**config.mk**
```make
export PLATFORM = asap7
export DESIGN_NAME = div_seq_32
export DESIGN_NICKNAME = d
export VERILOG_FILES = /design/src/rtl/div_seq_32_pkg.sv /design/src/rtl/div_seq_32_rc_add_sub.sv /design/src/rtl/div_seq_32.sv
export SDC_FILE = /design/constraint.sdc
export NUM_CORES = 1
export LEC_CHECK = 0
export BUFFER_PORTS_ARGS = -buffer_cell BUFx2_ASAP7_75t_R
export CAP_MARGIN = 20
export CELL_PAD_IN_SITES_DETAIL_PLACEMENT = 0
export CELL_PAD_IN_SITES_GLOBAL_PLACEMENT = 2
export CORE_UTILIZATION = 35
export CORNER = TC
export DETAILED_ROUTE_END_ITERATION = 8
export GPL_ROUTABILITY_DRIVEN = 0
export GPL_TIMING_DRIVEN = 0
export PLACE_DENSITY_LB_ADDON = 0.1
export SLEW_MARGIN = 20
export SYNTH_ARGS = -nofsm -noshare
export SYNTH_HDL_FRONTEND = slang
export SYNTH_HIERARCHICAL = 1
export SYNTH_MINIMUM_KEEP_SIZE = 0
export SYNTH_SLANG_ARGS = --single-unit
```
**constraint.sdc**
```tcl
# times in ps, capacitances in fF
create_clock -name CLK -period 2740 [get_ports CLK]
set_input_delay 0 -clock CLK [delete_from_list [all_inputs] [get_ports CLK]]
set_output_delay 0 -clock CLK [all_outputs]
set_load 0.5 [all_outputs]
```
**src/rtl/div_seq_32_pkg.sv**
```systemverilog
// div_seq_32_pkg: state encoding and sizing shared by the sequential divider
package div_seq_32_pkg;
    localparam int DATA_WIDTH = 32;
    localparam int ITER_COUNT = 32;
    localparam int CNT_WIDTH = $clog2(ITER_COUNT);
    localparam logic [CNT_WIDTH-1:0] LAST_ITER = CNT_WIDTH'(ITER_COUNT - 1);
    typedef enum logic [1:0] {
        DIV_IDLE = 2'b00,
        DIV_ITER = 2'b01,
        DIV_DONE = 2'b10
    } div_state_t;
endpackage

```
**src/rtl/div_seq_32_rc_add_sub.sv**
```systemverilog
// div_seq_32_rc_add_sub: 32-bit ripple-carry adder/subtractor; sna=1 gives a - b, co=1 means no borrow
module div_seq_32_rc_add_sub
    import div_seq_32_pkg::*;
(
    input  logic [DATA_WIDTH-1:0] a,
    input  logic [DATA_WIDTH-1:0] b,
    input  logic                  sna,
    output logic [DATA_WIDTH-1:0] y,
    output logic                  co
);
    logic [DATA_WIDTH:0] c;
    assign c[0] = sna;
    for (genvar i = 0; i < DATA_WIDTH; i++) begin : g_bit
        logic bx;
        assign bx = b[i] ^ sna;
        assign y[i] = a[i] ^ bx ^ c[i];
        assign c[i+1] = (a[i] & bx) | (c[i] & (a[i] ^ bx));
    end
    assign co = c[DATA_WIDTH];
endmodule

```
**src/rtl/div_seq_32.sv**
```systemverilog
// div_seq_32: sequential 32-bit restoring divider, one quotient bit per clock.
// Define DIV_SIGNED_EN to add the SIGNED port and two's-complement (truncating) division.
module div_seq_32
    import div_seq_32_pkg::*;
(
    input  logic                  CLK,
    input  logic                  RST,
    input  logic                  START,
    input  logic [DATA_WIDTH-1:0] A,
    input  logic [DATA_WIDTH-1:0] B,
`ifdef DIV_SIGNED_EN
    input  logic                  SIGNED,
`endif
    output logic [DATA_WIDTH-1:0] Q,
    output logic [DATA_WIDTH-1:0] R,
    output logic                  BUSY,
    output logic                  DONE,
    output logic                  DIV0
);
    div_state_t state, state_nxt;
    logic [CNT_WIDTH-1:0] cnt;
    logic [DATA_WIDTH-1:0] p, d, dvs, diff, p_nxt, d_nxt, a_mag, b_mag, q_fin, r_fin;
    logic div0_r, co, win, accept, last, b_zero, busy_nxt;

    // d doubles as dividend shifter and quotient collector
    div_seq_32_rc_add_sub u_trial (
        .a  ({p[DATA_WIDTH-2:0], d[DATA_WIDTH-1]}),
        .b  (dvs),
        .sna(1'b1),
        .y  (diff),
        .co (co)
    );

    always_comb begin
        win = p[DATA_WIDTH-1] | co;
        p_nxt = win ? diff : {p[DATA_WIDTH-2:0], d[DATA_WIDTH-1]};
        d_nxt = {d[DATA_WIDTH-2:0], win};
    end

`ifdef DIV_SIGNED_EN
    logic a_neg, b_neg, a_sgn, b_sgn, n0_co, n1_co;
    logic [DATA_WIDTH-1:0] n0, n1;
    // negators take operands at capture and the final quotient/remainder on the last iteration
    div_seq_32_rc_add_sub u_neg0 (
        .a  ({DATA_WIDTH{1'b0}}),
        .b  (state == DIV_ITER ? d_nxt : A),
        .sna(1'b1),
        .y  (n0),
        .co (n0_co)
    );
    div_seq_32_rc_add_sub u_neg1 (
        .a  ({DATA_WIDTH{1'b0}}),
        .b  (state == DIV_ITER ? p_nxt : B),
        .sna(1'b1),
        .y  (n1),
        .co (n1_co)
    );
    always_comb begin
        a_neg = SIGNED & A[DATA_WIDTH-1];
        b_neg = SIGNED & B[DATA_WIDTH-1];
        b_zero = n1_co;
        a_mag = a_neg ? n0 : A;
        b_mag = b_neg ? n1 : B;
        q_fin = (a_sgn ^ b_sgn) && !n0_co ? n0 : d_nxt;
        r_fin = a_sgn ? n1 : p_nxt;
    end
    always_ff @(posedge CLK or negedge RST) begin
        if (!RST) begin
            a_sgn <= 1'b0;
            b_sgn <= 1'b0;
        end else if (accept) begin
            a_sgn <= a_neg;
            b_sgn <= b_neg;
        end
    end
`else
    always_comb begin
        b_zero = B == '0;
        a_mag = A;
        b_mag = B;
        q_fin = d_nxt;
        r_fin = p_nxt;
    end
`endif

    always_comb begin
        accept = START && state != DIV_ITER;
        last = state == DIV_ITER && cnt == LAST_ITER;
        state_nxt = accept ? (b_zero ? DIV_DONE : DIV_ITER) :
                    last ? DIV_DONE :
                    state == DIV_DONE ? DIV_IDLE : state;
        busy_nxt = state_nxt == DIV_ITER || last;
    end

    always_ff @(posedge CLK or negedge RST) begin
        if (!RST) state <= DIV_IDLE;
        else state <= state_nxt;
    end

    always_ff @(posedge CLK or negedge RST) begin
        if (!RST) begin
            cnt <= '0;
            p <= '0;
            d <= '0;
            dvs <= '0;
            div0_r <= 1'b0;
            Q <= '0;
            R <= '0;
            BUSY <= 1'b0;
            DONE <= 1'b0;
            DIV0 <= 1'b0;
        end else begin
            BUSY <= busy_nxt;
            DONE <= state == DIV_DONE;
            if (state == DIV_DONE) begin
                Q <= d;
                R <= p;
                DIV0 <= div0_r;
            end
            if (accept) begin
                cnt <= '0;
                dvs <= b_mag;
                d <= b_zero ? '1 : a_mag;
                p <= b_zero ? A : '0;
                div0_r <= b_zero;
            end else if (state == DIV_ITER) begin
                cnt <= cnt + CNT_WIDTH'(1);
                d <= last ? q_fin : d_nxt;
                p <= last ? r_fin : p_nxt;
            end
        end
    end
endmodule
```
Word-level counts from Yosys, hierarchy flattened
Cells that the tools add are included.
{ "word_totals": {"out_inout_bits": 67, "input_bits": 67, "regBits": 171, "wordCells": 227} }
{ "classes": {"n_reduce_logical": 5, "n_mux": 13, "n_eq_ne": 5, "n_addsub": 1, "bitwise": 192} }
{ "op_table": {"columns": ["cell", "count"], "rows": [
  ["$mux 32", 7],
  ["$and 1x1->1", 63],
  ["$xor 1x1->1", 63],
  ["$not 1->1", 33],
  ["$or 1x1->1", 33],
  ["$logic_not 32->1", 1],
  ["$mux 5", 2],
  ["$mux 2", 4],
  ["$add 5x1->5 const B", 1],
  ["$eq 5x5->1 const B", 1],
  ["$eq 2x1->1 const B", 2],
  ["$eq 2x2->1 const B", 1],
  ["$logic_and 1x1->1", 2],
  ["$ne 2x1->1 const B", 1],
  ["$reduce_bool 2->1", 1],
  ["$logic_or 1x1->1", 1]
]} }

Longest topological paths before layout
Gate-level depths: netlist of the first run.
{ "depth": {"ltp_word": 69, "ltp_mapped": 67, "depth_no_buf": 66} }

Modules after synthesis
The synthesis of the first run kept the hierarchy.
{ "by_module_without_submodules": {"columns": ["mod", "area_per_inst_um2", "cells_per_inst", "seq_area_each_um2", "instances"], "rows": [
  ["div_seq_32", 125.359, 879, 64.823, 1],
  ["div_seq_32_rc_add_sub", 14.711, 128, 0.000, 1]
]} }

Least setup slack after synthesis of the first run
Ideal clock, no wire load.
{ "synth_timing": {"path_type": "reg-to-reg", "startpoint": "register dvs[0]", "endpoint": "register p[22]", "t_arrival_ps": 1457.3, "n_path_buf": 1, "synth_period_minus_slack_ps": 1478.6, "t_required_ps": 2718.7, "setup_time_ps": 21.3, "setup_slack_ps": 1261.4, "stages_incl_launch_ff": 68, "path_cell_list": "DFFASRHQNx1 -> INVx1 -> NAND2x1 -> OA21x2 -> FAx1 -> FAx1 -> INVx1 -> FAx1 -> INVx1 -> FAx1 -> INVx1 -> FAx1 -> INVx1 -> FAx1 -> INVx1 -> FAx1 -> INVx1 -> FAx1 -> [... 32 more ...] -> INVx1 -> FAx1 -> INVx1 -> FAx1 -> INVx1 -> FAx1 -> INVx1 -> FAx1 -> INVx1 -> FAx1 -> INVx1 -> FAx1 -> FAx1 -> INVx1 -> BUFx2 -> AND3x1 -> AO21x1 -> AO221x1"} }
{ "synth_via": {"elab_chain_len": 69, "elab_cells_between_ends": 71, "classes_between": "3 x mux; 68 x bitwise"} }
{ "synth_rtl": {"columns": ["element", "line_no", "rtl"], "rows": [
  ["start: declaration", "div_seq_32.sv:22", "logic [DATA_WIDTH-1:0] p, d, dvs, diff, p_nxt, d_nxt, a_mag, b_mag, q_fin, r_fin;"],
  ["start signal: assignment", "div_seq_32.sv:122", "dvs <= b_mag;"],
  ["$not 1->1 (no source line) (*)", null, null],
  ["$and 1x1->1 or $xor 1x1->1 (tied branches)", "div_seq_32_rc_add_sub.sv:17", "assign c[i+1] = (a[i] & bx) | (c[i] & (a[i] ^ bx));"],
  ["$or 1x1->1 (*)", "div_seq_32_rc_add_sub.sv:17", null],
  ["$and 1x1->1 (*)", "div_seq_32_rc_add_sub.sv:17", null],
  ["$or 1x1->1 (*)", "div_seq_32_rc_add_sub.sv:17", null],
  ["$and 1x1->1 (*)", "div_seq_32_rc_add_sub.sv:17", null],
  ["$or 1x1->1 (*)", "div_seq_32_rc_add_sub.sv:17", null],
  ["$and 1x1->1 (*)", "div_seq_32_rc_add_sub.sv:17", null],
  ["[... 54 more ...]", null, null],
  ["$or 1x1->1 (*)", "div_seq_32_rc_add_sub.sv:17", null],
  ["$and 1x1->1 (*)", "div_seq_32_rc_add_sub.sv:17", null],
  ["$or 1x1->1 (*)", "div_seq_32_rc_add_sub.sv:17", null],
  ["net co", "div_seq_32.sv:23", "logic div0_r, co, win, accept, last, b_zero, busy_nxt;"],
  ["$or 1x1->1 (*)", "div_seq_32.sv:35", "win = p[DATA_WIDTH-1] | co;"],
  ["$mux 32 (*)", "div_seq_32.sv:36", "p_nxt = win ? diff : {p[DATA_WIDTH-2:0], d[DATA_WIDTH-1]};"],
  ["$mux 32 (*)", "div_seq_32.sv:126", "end else if (state == DIV_ITER) begin"],
  ["$mux 32 (*)", "div_seq_32.sv:120", "if (accept) begin"],
  ["end signal: assignment", "div_seq_32.sv:124", "p <= b_zero ? A : '0;"],
  ["end signal: assignment", "div_seq_32.sv:129", "p <= last ? r_fin : p_nxt;"],
  ["end: declaration", "div_seq_32.sv:22", null]
]} }
The timed path passes the listed nets; every way through them passes the cells marked *. The select of a mux whose other input is x is not followed.
A chain may end at the register's enable or synchronous reset.

Worst setup path after layout of the first run
{ "layout_timing": {"startpoint": "register d[31]", "endpoint": "register p[23]"} }
{ "layout_via": {"elab_chain_len": 68, "elab_cells_between_ends": 70, "classes_between": "3 x mux; 67 x bitwise"} }
{ "layout_rtl": {"columns": ["element", "line_no", "rtl"], "rows": [
  ["start: declaration", "div_seq_32.sv:22", null],
  ["start signal: assignment", "div_seq_32.sv:123", "d <= b_zero ? '1 : a_mag;"],
  ["start signal: assignment", "div_seq_32.sv:128", "d <= last ? q_fin : d_nxt;"],
  ["$and 1x1->1 or $xor 1x1->1 (tied branches)", "div_seq_32_rc_add_sub.sv:17", null],
  ["$or 1x1->1 (*)", "div_seq_32_rc_add_sub.sv:17", null],
  ["$and 1x1->1 (*)", "div_seq_32_rc_add_sub.sv:17", null],
  ["$or 1x1->1 (*)", "div_seq_32_rc_add_sub.sv:17", null],
  ["$and 1x1->1 (*)", "div_seq_32_rc_add_sub.sv:17", null],
  ["$or 1x1->1 (*)", "div_seq_32_rc_add_sub.sv:17", null],
  ["$and 1x1->1 (*)", "div_seq_32_rc_add_sub.sv:17", null],
  ["$or 1x1->1 (*)", "div_seq_32_rc_add_sub.sv:17", null],
  ["[... 53 more ...]", null, null],
  ["$or 1x1->1 (*)", "div_seq_32_rc_add_sub.sv:17", null],
  ["$and 1x1->1 (*)", "div_seq_32_rc_add_sub.sv:17", null],
  ["$or 1x1->1 (*)", "div_seq_32_rc_add_sub.sv:17", null],
  ["net co", "div_seq_32.sv:23", null],
  ["$or 1x1->1 (*)", "div_seq_32.sv:35", null],
  ["$mux 32 (*)", "div_seq_32.sv:36", null],
  ["$mux 32 (*)", "div_seq_32.sv:126", null],
  ["$mux 32 (*)", "div_seq_32.sv:120", null]
]} }
Marked as above.

==> results of run 1 <==
through the flow:
stage / std cells / hold slack [ps] / setup slack (ps) / cell area (um2)
5_1_grt: 1758 / 0.001221 / 1020 / 187.4
3_3_place_gp: 1461 / 33.44 / 1148 / 161.7
2_1_floorplan: 1182 / -21.16 / 1261 / 147.7
4_1_cts: 1758 / 0.1490 / 1122 / 187.4
3_5_place_dp: 1463 / 5.037 / 1151 / 162.6
6_report: 1758 / 4.851 / 1132 / 187.4
state kept, by name, indices dropped and copies added, names as in the netlist:
register and count:
BUSY 1, DIV0 1, DONE 1, Q 32
R 32, cnt 5, d 32, div0_r 1
dvs 32, p 32, state 2
cell usage after synthesis, types with 20 or more instances:
cell type	n	area share (%)
AND2x2	34	2.1
AND3x1	81	5.1
AO21x1	68	4.2
AO221x1	32	3.3
BUFx2	64	3.3
DFFASRHQNx1	171	46
FAx1	31	4.5
INVx1	201	6.3
NAND2x1	51	3.2
OA211x2	33	2.7
OA21x2	86	6.3
OR2x2	20	1.2
OR3x1	37	2.3
XOR2x2	30	3.4
layout make-up:
cell class | instances | area, um2
tie cells | 176 | 7.698
fillers | 2288 | 205.3
clock buffers | 27 | 5.161
inverters | 202 | 8.850
flip-flops and latches | 171 | 64.82
clock inverters | 3 | 0.2333
well taps | 146 | 4.257
multi-input cells | 561 | 60.70
repair buffers | 400 | 30.06
plain buffers | 72 | 5.657
cells by family (layout without fill, tap and decap cells):
family,Yosys count,in the layout
AO/OA/AOI/OAI,254,254
XOR/XNOR,32,32
adder cells (fa/ha/maj),31,31
buffers and inverters,274,704
flip-flops,171,171
other,1,176
AND/OR/NAND/NOR,244,244
report_power, final:
part           internal [mW]  switching (mW)
clock                 0.0387          0.0272
sequential             0.118          0.0152
combinational          0.148           0.124
total                  0.304           0.167
cell usage in the layout, fill, tap and decap left out, drive strengths merged, types with 6 or more instances in the layout:
cell / synthesis / routed
AOI21: 17 / 17
BUF: 72 / 499
OAI21: 17 / 17
AND2: 35 / 35
FA: 31 / 31
AO221: 32 / 32
DFFASRHQN: 171 / 171
NAND2: 51 / 51
OA211: 33 / 33
NOR2: 6 / 6
AO21: 68 / 68
OR3: 37 / 37
XOR2: 30 / 30
TIEHI: 1 / 176
OA21: 86 / 86
INV: 202 / 205
OR2: 20 / 20
AND3: 81 / 81
OR4: 9 / 9
worst paths after layout:
check	from	endpoint	slack (ps)	depth (start not counted)
max	d[31]	p[23]	1132	68
min	B[31]	dvs[31]	5	6
max reg2reg	d[31]	p[23]	1132	68
min reg2reg	cnt[0]	cnt[0]	64	1
max in group asynchronous	RST	Q[25]	2624	8
min in group asynchronous	RST	p[0]	17	7
metal layers:
metal	vias up	GRT usage [%]	wire (um)
M3	487	19.06	1804
M5	0	2.318	97
M1	4205	-	-
M6	0	0	0
M4	85	1.949	222
M2	6305	22.79	1573
M7	-	0	0
critical path: cells and delay by family (launching register included):
family	cells	cell delay, ps
flops	1	60
buf+inv	32	632
fa+ha+maj	31	760
simple gates	2	51
compound gates	3	82
repair_timing:
action	CTS	global route
setup buffers	0	0
hold buffers	265	0
endpoints found under the hold margin	270	0
==> reports/qor.csv, run 1 <==
metric,value,unit
status,"complete, no violations",
Syn-to-layout area delta,33.82,%
TritonCTS clock tree,done,
I/O Buffers,133,
1st-iter DRT viols,210,
crit path max fanout,10,
Compound-Gate Fraction of Synth Area,19.53,%
number of global-route vias before repair,10308,
ratio of cells with drive above 1 in the final layout,44.04,%
Tot Pwr,0.4711,mW
"wirelength, routed",3697,um
Final period util,58.67,%
Die Area,484.2,um2
CP endpoint kind,register,
Clock Path Buffers,2,
final core utilization,47.73,%
chip height,22.01,um
Root Driver,BUFx4,
"Slowest-stage cell, CP",DFFASRHQNx1,
Sink Count,171,
crit-path most repeated cell,FAx1,
"FF+latch count, synth",171,
TritonCTS Buffers,17,
largest family of logic cells by synthesized area,compound AO/OA/AOI/OAI gates,
ys flop type,DFFASRHQNx1,
Synth Area per Inst,0.1391,um2
post-DR vias/cell,6.304,
Static Leak,145.3,nW
gr ovfl total,0,
Die W,22.01,um
worst skew pair latency,88,ps
"Hold Violations, Final",0,
TNS Setup,0,ps
Worst-path clk slew,18,ps
global-route wire length before repair,5661,um
Hold Crit Class,input pin to register,
RSZ-0062 raised after global routing,false,
DR pass1 iterations,4,
fraction of registers with async set/reset,100.0,%
GR Util All Layers,9.446,%
# rows,73,
WL/cell,2.103,um
Yosys warning count,33,
CP peak stage delay,60,ps
Worst Skew,6.866,ps
num ports,134,
largest net degree at the start of global routing,64,
sequential area share after synthesis,46.28,%
Final Setup Violations,0,
initial core utilization,35.66,%
fraction of the mapped netlist area in adder cells,4.518,%
Max Cap Viol,0,
post-synthesis xor/xnor area fraction,3.664,%
Yosys cell types,29,
# diodes,0,
CTS H-tree depth,4,
Crit Path Class,register to register,
worst slew pin tran,113.6,ps
Slew HR,64.48,%
min cycle time layout,1608,ps
CORE AREA,392.7,um2
dpl hpwl,2756,um
Worst EP arrival,1686,ps
Post-layout nets,1699,
Post-Synthesis Cell Area,140.1,um2
Post-Synthesis Cells,1007,
Power Density,2513,nW/um2
Startpoint Class,register,
vias,11082,
worst endpoint required time,2818,ps
"Slew Viols, Final",0,
achievable frequency,622.1,MHz
Routed Antenna Nets,0,
DRC Markers,0,
Simple-Gate Fraction of Synth Area,15.62,%
worst vdd ir,0.0005818,V
Power figures use the tool's default switching activity.
==> inputs of run 2 (changes only) <==
- clock period: 2740 -> 1418 ps (I/O delays scaled with it)
==> run 2 against run 1 <==
The flow now finishes with violations (negative setup slack). Sequential power up 93%. Clock skew up 0.59 ps. Non-clock buffer count up 11. Design area up 0.68%. Core utilization up 0.32 points. Maximum frequency up 7.5%. Total power up 83%. First-iteration DRC count up 28%. Cell count up 0.68%. Sequential cell count unchanged. Die area unchanged. Sequential share of layout area down 0.23 points. Highest routed layer unchanged.
==> reports/qor.csv, run 2 (synthesis results as in run 1) <==
metric,value,unit
Worst EP arrival,1563,ps
Max Cap Viol,0,
Crit. Startpoint,dvs[0],
# diodes,0,
Multi-input gate area,60.81,um2
num ports,134,
crit path to,p[8],
Final Setup Violations,33,
worst vdd ir,0.001246,V
I/O Buffers,133,
Sink Count,171,
CORE AREA,392.7,um2
ratio of cells with drive above 1 in the final layout,44.77,%
largest net degree at the start of global routing,65,
DR pass1 iterations,4,
failing checks,negative setup slack,
achievable frequency,668.6,MHz
Clock Path Buffers,2,
Power Density,4578,nW/um2
# rows,73,
min cycle time layout,1496,ps
DRC Markers,0,
"most common cell after layout, fill and taps aside",BUFx2,
Post-layout nets,1710,
worst r2r dst,p[8],
worst hold slack,7.608,ps
crit-path most repeated cell,FAx1,
worst slew pin tran,109.8,ps
Static Leak,146.8,nW
Startpoint Class,register,
Worst Skew,7.455,ps
CTS H-tree depth,4,
Routed Antenna Nets,0,
GR Util All Layers,9.460,%
worst skew pair latency,91,ps
"setup slack, reg-to-reg",-78,ps
CP endpoint kind,register,
gr ovfl total,0,
FF-to-FF path depth,67,
post-DR vias/cell,6.186,
crit path max fanout,10,
TritonCTS Buffers,17,
Root Driver,BUFx4,
setup slack after layout,-77.69,ps
TritonCTS clock tree,done,
Die Area,484.2,um2
Reg area,64.82,um2
Tot Pwr,0.8639,mW
"Slew Viols, Final",0,
WL/cell,2.076,um
Crit Path Class,register to register,
Hold Crit Class,input pin to register,
Syn-to-layout area delta,34.72,%
chip height,22.01,um
"Hold Violations, Final",0,
Die W,22.01,um
Non-Filler Instances,1770,
R2R Path Start,dvs[0],
number of global-route vias before repair,10312,
vias,10950,
1st-iter DRT viols,269,
Worst-path clk slew,18,ps
fill count,2215,
"wirelength, routed",3674,um
status,finished with violations,
most frequent cells in the layout,"BUFx2, INVx1, TIEHIx1, DFFASRHQNx1, OA21x2",
"Slowest-stage cell, CP",DFFASRHQNx1,
dpl hpwl,2760,um
placed insts,1463,
initial core utilization,35.66,%
Final period util,105.5,%
Slew HR,65.68,%
RSZ-0062 raised after global routing,true,
worst endpoint required time,1486,ps
TNS Setup,-2323,ps
CP peak stage delay,68,ps
global-route wire length before repair,5636,um
[run 2: cell count changes in the layout (fill, tap and decap cells not counted), sizes merged]
cell  before  now
BUF      499  505
INV      205  211
[run 2: through the flow]
step | instance area, um2 | worst slack, ps | utilization (%)
final | 188.7 | -77.69 | 48.05
after global placement | 161.8 | -112.1 | 41.19
after floorplan | 147.8 | -12.38 | -
after detailed placement | 162.7 | -112.8 | 41.43
after global routing | 188.7 | -169.2 | 48.05
after CTS | 187.8 | -86.79 | 47.81
[run 2: cell type report]
class	instances	share of cell area, %
tap	146	2.256
multi-input combinational	561	32.23
buffer	72	3.168
sequential	171	34.35
clock buffer	22	2.171
inverter	202	4.713
timing repair buffer	411	16.63
tie	176	4.079
clock inverter	9	0.4018
[run 2: worst min path at each step]
stage                from  endpoint  cells past startpoint
global placement     B[0]    dvs[0]                      2
floorplan             RST      BUSY                      0
finish              A[30]     p[30]                      6
CTS                 A[28]     p[28]                      6
detailed placement    RST    dvs[6]                      1
global route        A[30]     p[30]                      6
[run 2: metal layers]
layer	vias to the layer above	wire, um	global-route usage (%)
M7	-	0	0
M4	100	249	2.013
M3	486	1837	19.47
M6	0	0	0
M5	0	97	2.468
M1	4229	-	-
M2	6135	1490	22.18
[run 2: power breakdown]
part	total [mW]	switching, mW	leakage [nW]	internal, mW
combinational	0.490	0.230	110	0.260
sequential	0.257	0.0300	29.8	0.227
clock	0.117	0.0554	6.89	0.0618
total	0.864	0.315	147	0.548
[run 2: repair_timing]
| item | in CTS | in global routing |
|---|---|---|
| resized for setup | 15 | 0 |
| endpoints found under the hold margin | 206 | 27 |
| hold buffers | 265 | 4 |
| setup endpoints to repair | 33 | 33 |
| pin swaps | 4 | 0 |
| setup buffers | 5 | 0 |
[run 2: critical path: cells and delay by family, from the launching register on]
kind,cells,cell delay [ps]
AOI/OAI and AO/OA,3,67
adders and majority gates,31,725
buffers and inverters,31,567
DFF,1,68
and+or+nand+nor,2,38
==> inputs of run 3 (changes only) <==
- BUFFER_PORTS_ARGS: -buffer_cell BUFx2_ASAP7_75t_R -> -buffer_cell BUFx3_ASAP7_75t_R
==> run 3 against run 2 <==
The run still ends with negative setup slack unresolved. Clock power barely moved. Register-to-register slack improved by 7 ps. Critical path depth unchanged. Critical path type unchanged. First-iteration DRC count down 16%. Sequential power about the same. Cell count decreased by 0.11%. Via count is 0.54% higher. Clock skew shrank 0.74 ps. Global-route usage up 0.059 points. Maximum frequency up 0.47%. Sequential share of layout area down 0.21 points. Hold slack worse by 1.6 ps.
==> reports/qor.csv, run 3 (synthesis results as in run 1) <==
metric,value,unit
status,finished with violations,
failing checks,negative setup slack,
Power Density,4566,nW/um2
worst skew pair latency,89,ps
worst slew pin tran,142.6,ps
Root Driver,BUFx4,
DR pass1 iterations,4,
min cycle time layout,1489,ps
"most common cell after layout, fill and taps aside",BUFx2,
worst hold slack,6.019,ps
"wirelength, routed",3658,um
Sw Ratio,36.34,%
Routed Antenna Nets,0,
CP peak stage delay,67,ps
Worst EP arrival,1556,ps
sequential power share,29.6,%
Psw,0.3151,mW
cell internal pwr,0.5518,mW
CORE AREA,392.7,um2
dpl hpwl,2757,um
Static Leak,151.8,nW
initial core utilization,35.66,%
final core utilization,48.35,%
Comb pwr share,57.1,%
"Hold Violations, Final",0,
chip height,22.01,um
setup slack after layout,-70.66,ps
Finished Cell Area,189.9,um2
Final period util,105.0,%
GR Util All Layers,9.519,%
"Slew Viols, Final",0,
most frequent cells in the layout,"BUFx2, INVx1, TIEHIx1, DFFASRHQNx1, BUFx3",
DP Area,164.6,um2
RSZ-0062 raised after global routing,true,
Max Cap Viol,0,
Worst Skew,6.714,ps
Die W,22.01,um
Crit Path Class,register to register,
TritonCTS Buffers,17,
CTS H-tree depth,4,
I/O Buffers,133,
1st-iter DRT viols,226,
CP endpoint kind,register,
achievable frequency,671.7,MHz
num ports,134,
worst endpoint required time,1485,ps
clock group share of total power,13.3,%
Startpoint Class,register,
largest net degree at the start of global routing,61,
worst vdd ir,0.001389,V
"Slowest-stage cell, CP",DFFASRHQNx1,
global-route wire length before repair,5687,um
Post-layout nets,1708,
TritonCTS clock tree,done,
WL/cell,2.069,um
crit-path most repeated cell,FAx1,
vias,11009,
Hold Crit Class,input pin to register,
Sink Count,171,
number of global-route vias before repair,10502,
gr ovfl total,0,
Clock Path Buffers,2,
# diodes,0,
# rows,73,
Slew HR,55.45,%
ratio of cells with drive above 1 in the final layout,44.70,%
crit path max fanout,10,
Worst-path clk slew,18,ps
Die Area,484.2,um2
post-DR vias/cell,6.227,
DRC Markers,0,
Syn-to-layout area delta,35.57,%
Final Setup Violations,33,
==> run 3: cell types whose count changed in the layout (fill, tap and decap cells not counted) <==
cell	before	now
BUFx2	461	329
BUFx3	9	141
INVx3	3	6
BUFx16f	2	0
INVx4	5	3
BUFx6f	11	10
==> run 3: power by group through the flow <==
| stage | Combinational (mW) | Sequential [mW] | Clock [mW] |
|---|---|---|---|
| floorplan | 0.387 | 0.255 | 0 |
| global placement | 0.458 | 0.261 | 0 |
| detailed placement | 0.462 | 0.260 | 0 |
| CTS | 0.498 | 0.257 | 0.117 |
| global route | 0.526 | 0.260 | 0.121 |
| finish | 0.495 | 0.257 | 0.115 |
==> run 3: critical path: cells and delay by family, from the launching register on <==
kind                       cells  cell delay (ps)
adders and majority gates     31              724
and+or+nand+nor                2               38
AOI/OAI and AO/OA              3               66
buffers and inverters         31              565
DFF                            1               67
==> run 3: final cells by class <==
type	instances	area, um2
plain buffers	72	5.978
flip-flops and latches	171	64.82
multi-input cells	561	60.81
clock buffers	21	3.922
clock inverters	10	0.8019
fillers	2267	202.9
repair buffers	409	32.70
tie cells	176	7.698
inverters	202	8.894
well taps	146	4.257
==> run 3: final timing paths <==
path                       startpoint  slack, ps  cells after the start  endpoint
min in group asynchronous         RST          7                      7   dvs[17]
min                             A[27]          6                      6     p[27]
max in group asynchronous         RST       1281                      9     Q[25]
max                            dvs[0]        -71                     67     p[24]
min reg2reg                    cnt[0]         65                      1    cnt[0]
max reg2reg                    dvs[0]        -71                     67     p[24]
==> run 3: metrics by stage <==
step / TNS [ps] / cells / setup slack (ps) / total power [mW]
detailed placement: -3375 / 1463 / -110.3 / 0.7222
global placement: -3426 / 1461 / -110.9 / 0.7183
finish: -2155 / 1768 / -70.66 / 0.8671
floorplan: -357.4 / 1182 / -12.38 / 0.6423
CTS: -2741 / 1768 / -87.90 / 0.8720
global route: -5571 / 1768 / -174.7 / 0.9071
==> run 3: repair_timing <==
action                                 CTS  global route
endpoints found under the hold margin  213             0
setup endpoints to repair               33            33
setup buffers                            4             0
pin swaps                                4             0
gates cloned                             0             0
hold buffers                           270             0
==> run 3: per-layer routing <==
metal	routed length (um)	share of wire, %	up-vias	global-route usage, %
M1	-	-	4224	-
M6	0	0	0	0
M2	1481	40	6213	21.97
M5	107	2.9	2	2.577
M7	0	0	-	0
M3	1836	50	471	19.80
M4	232	6.3	99	2.061
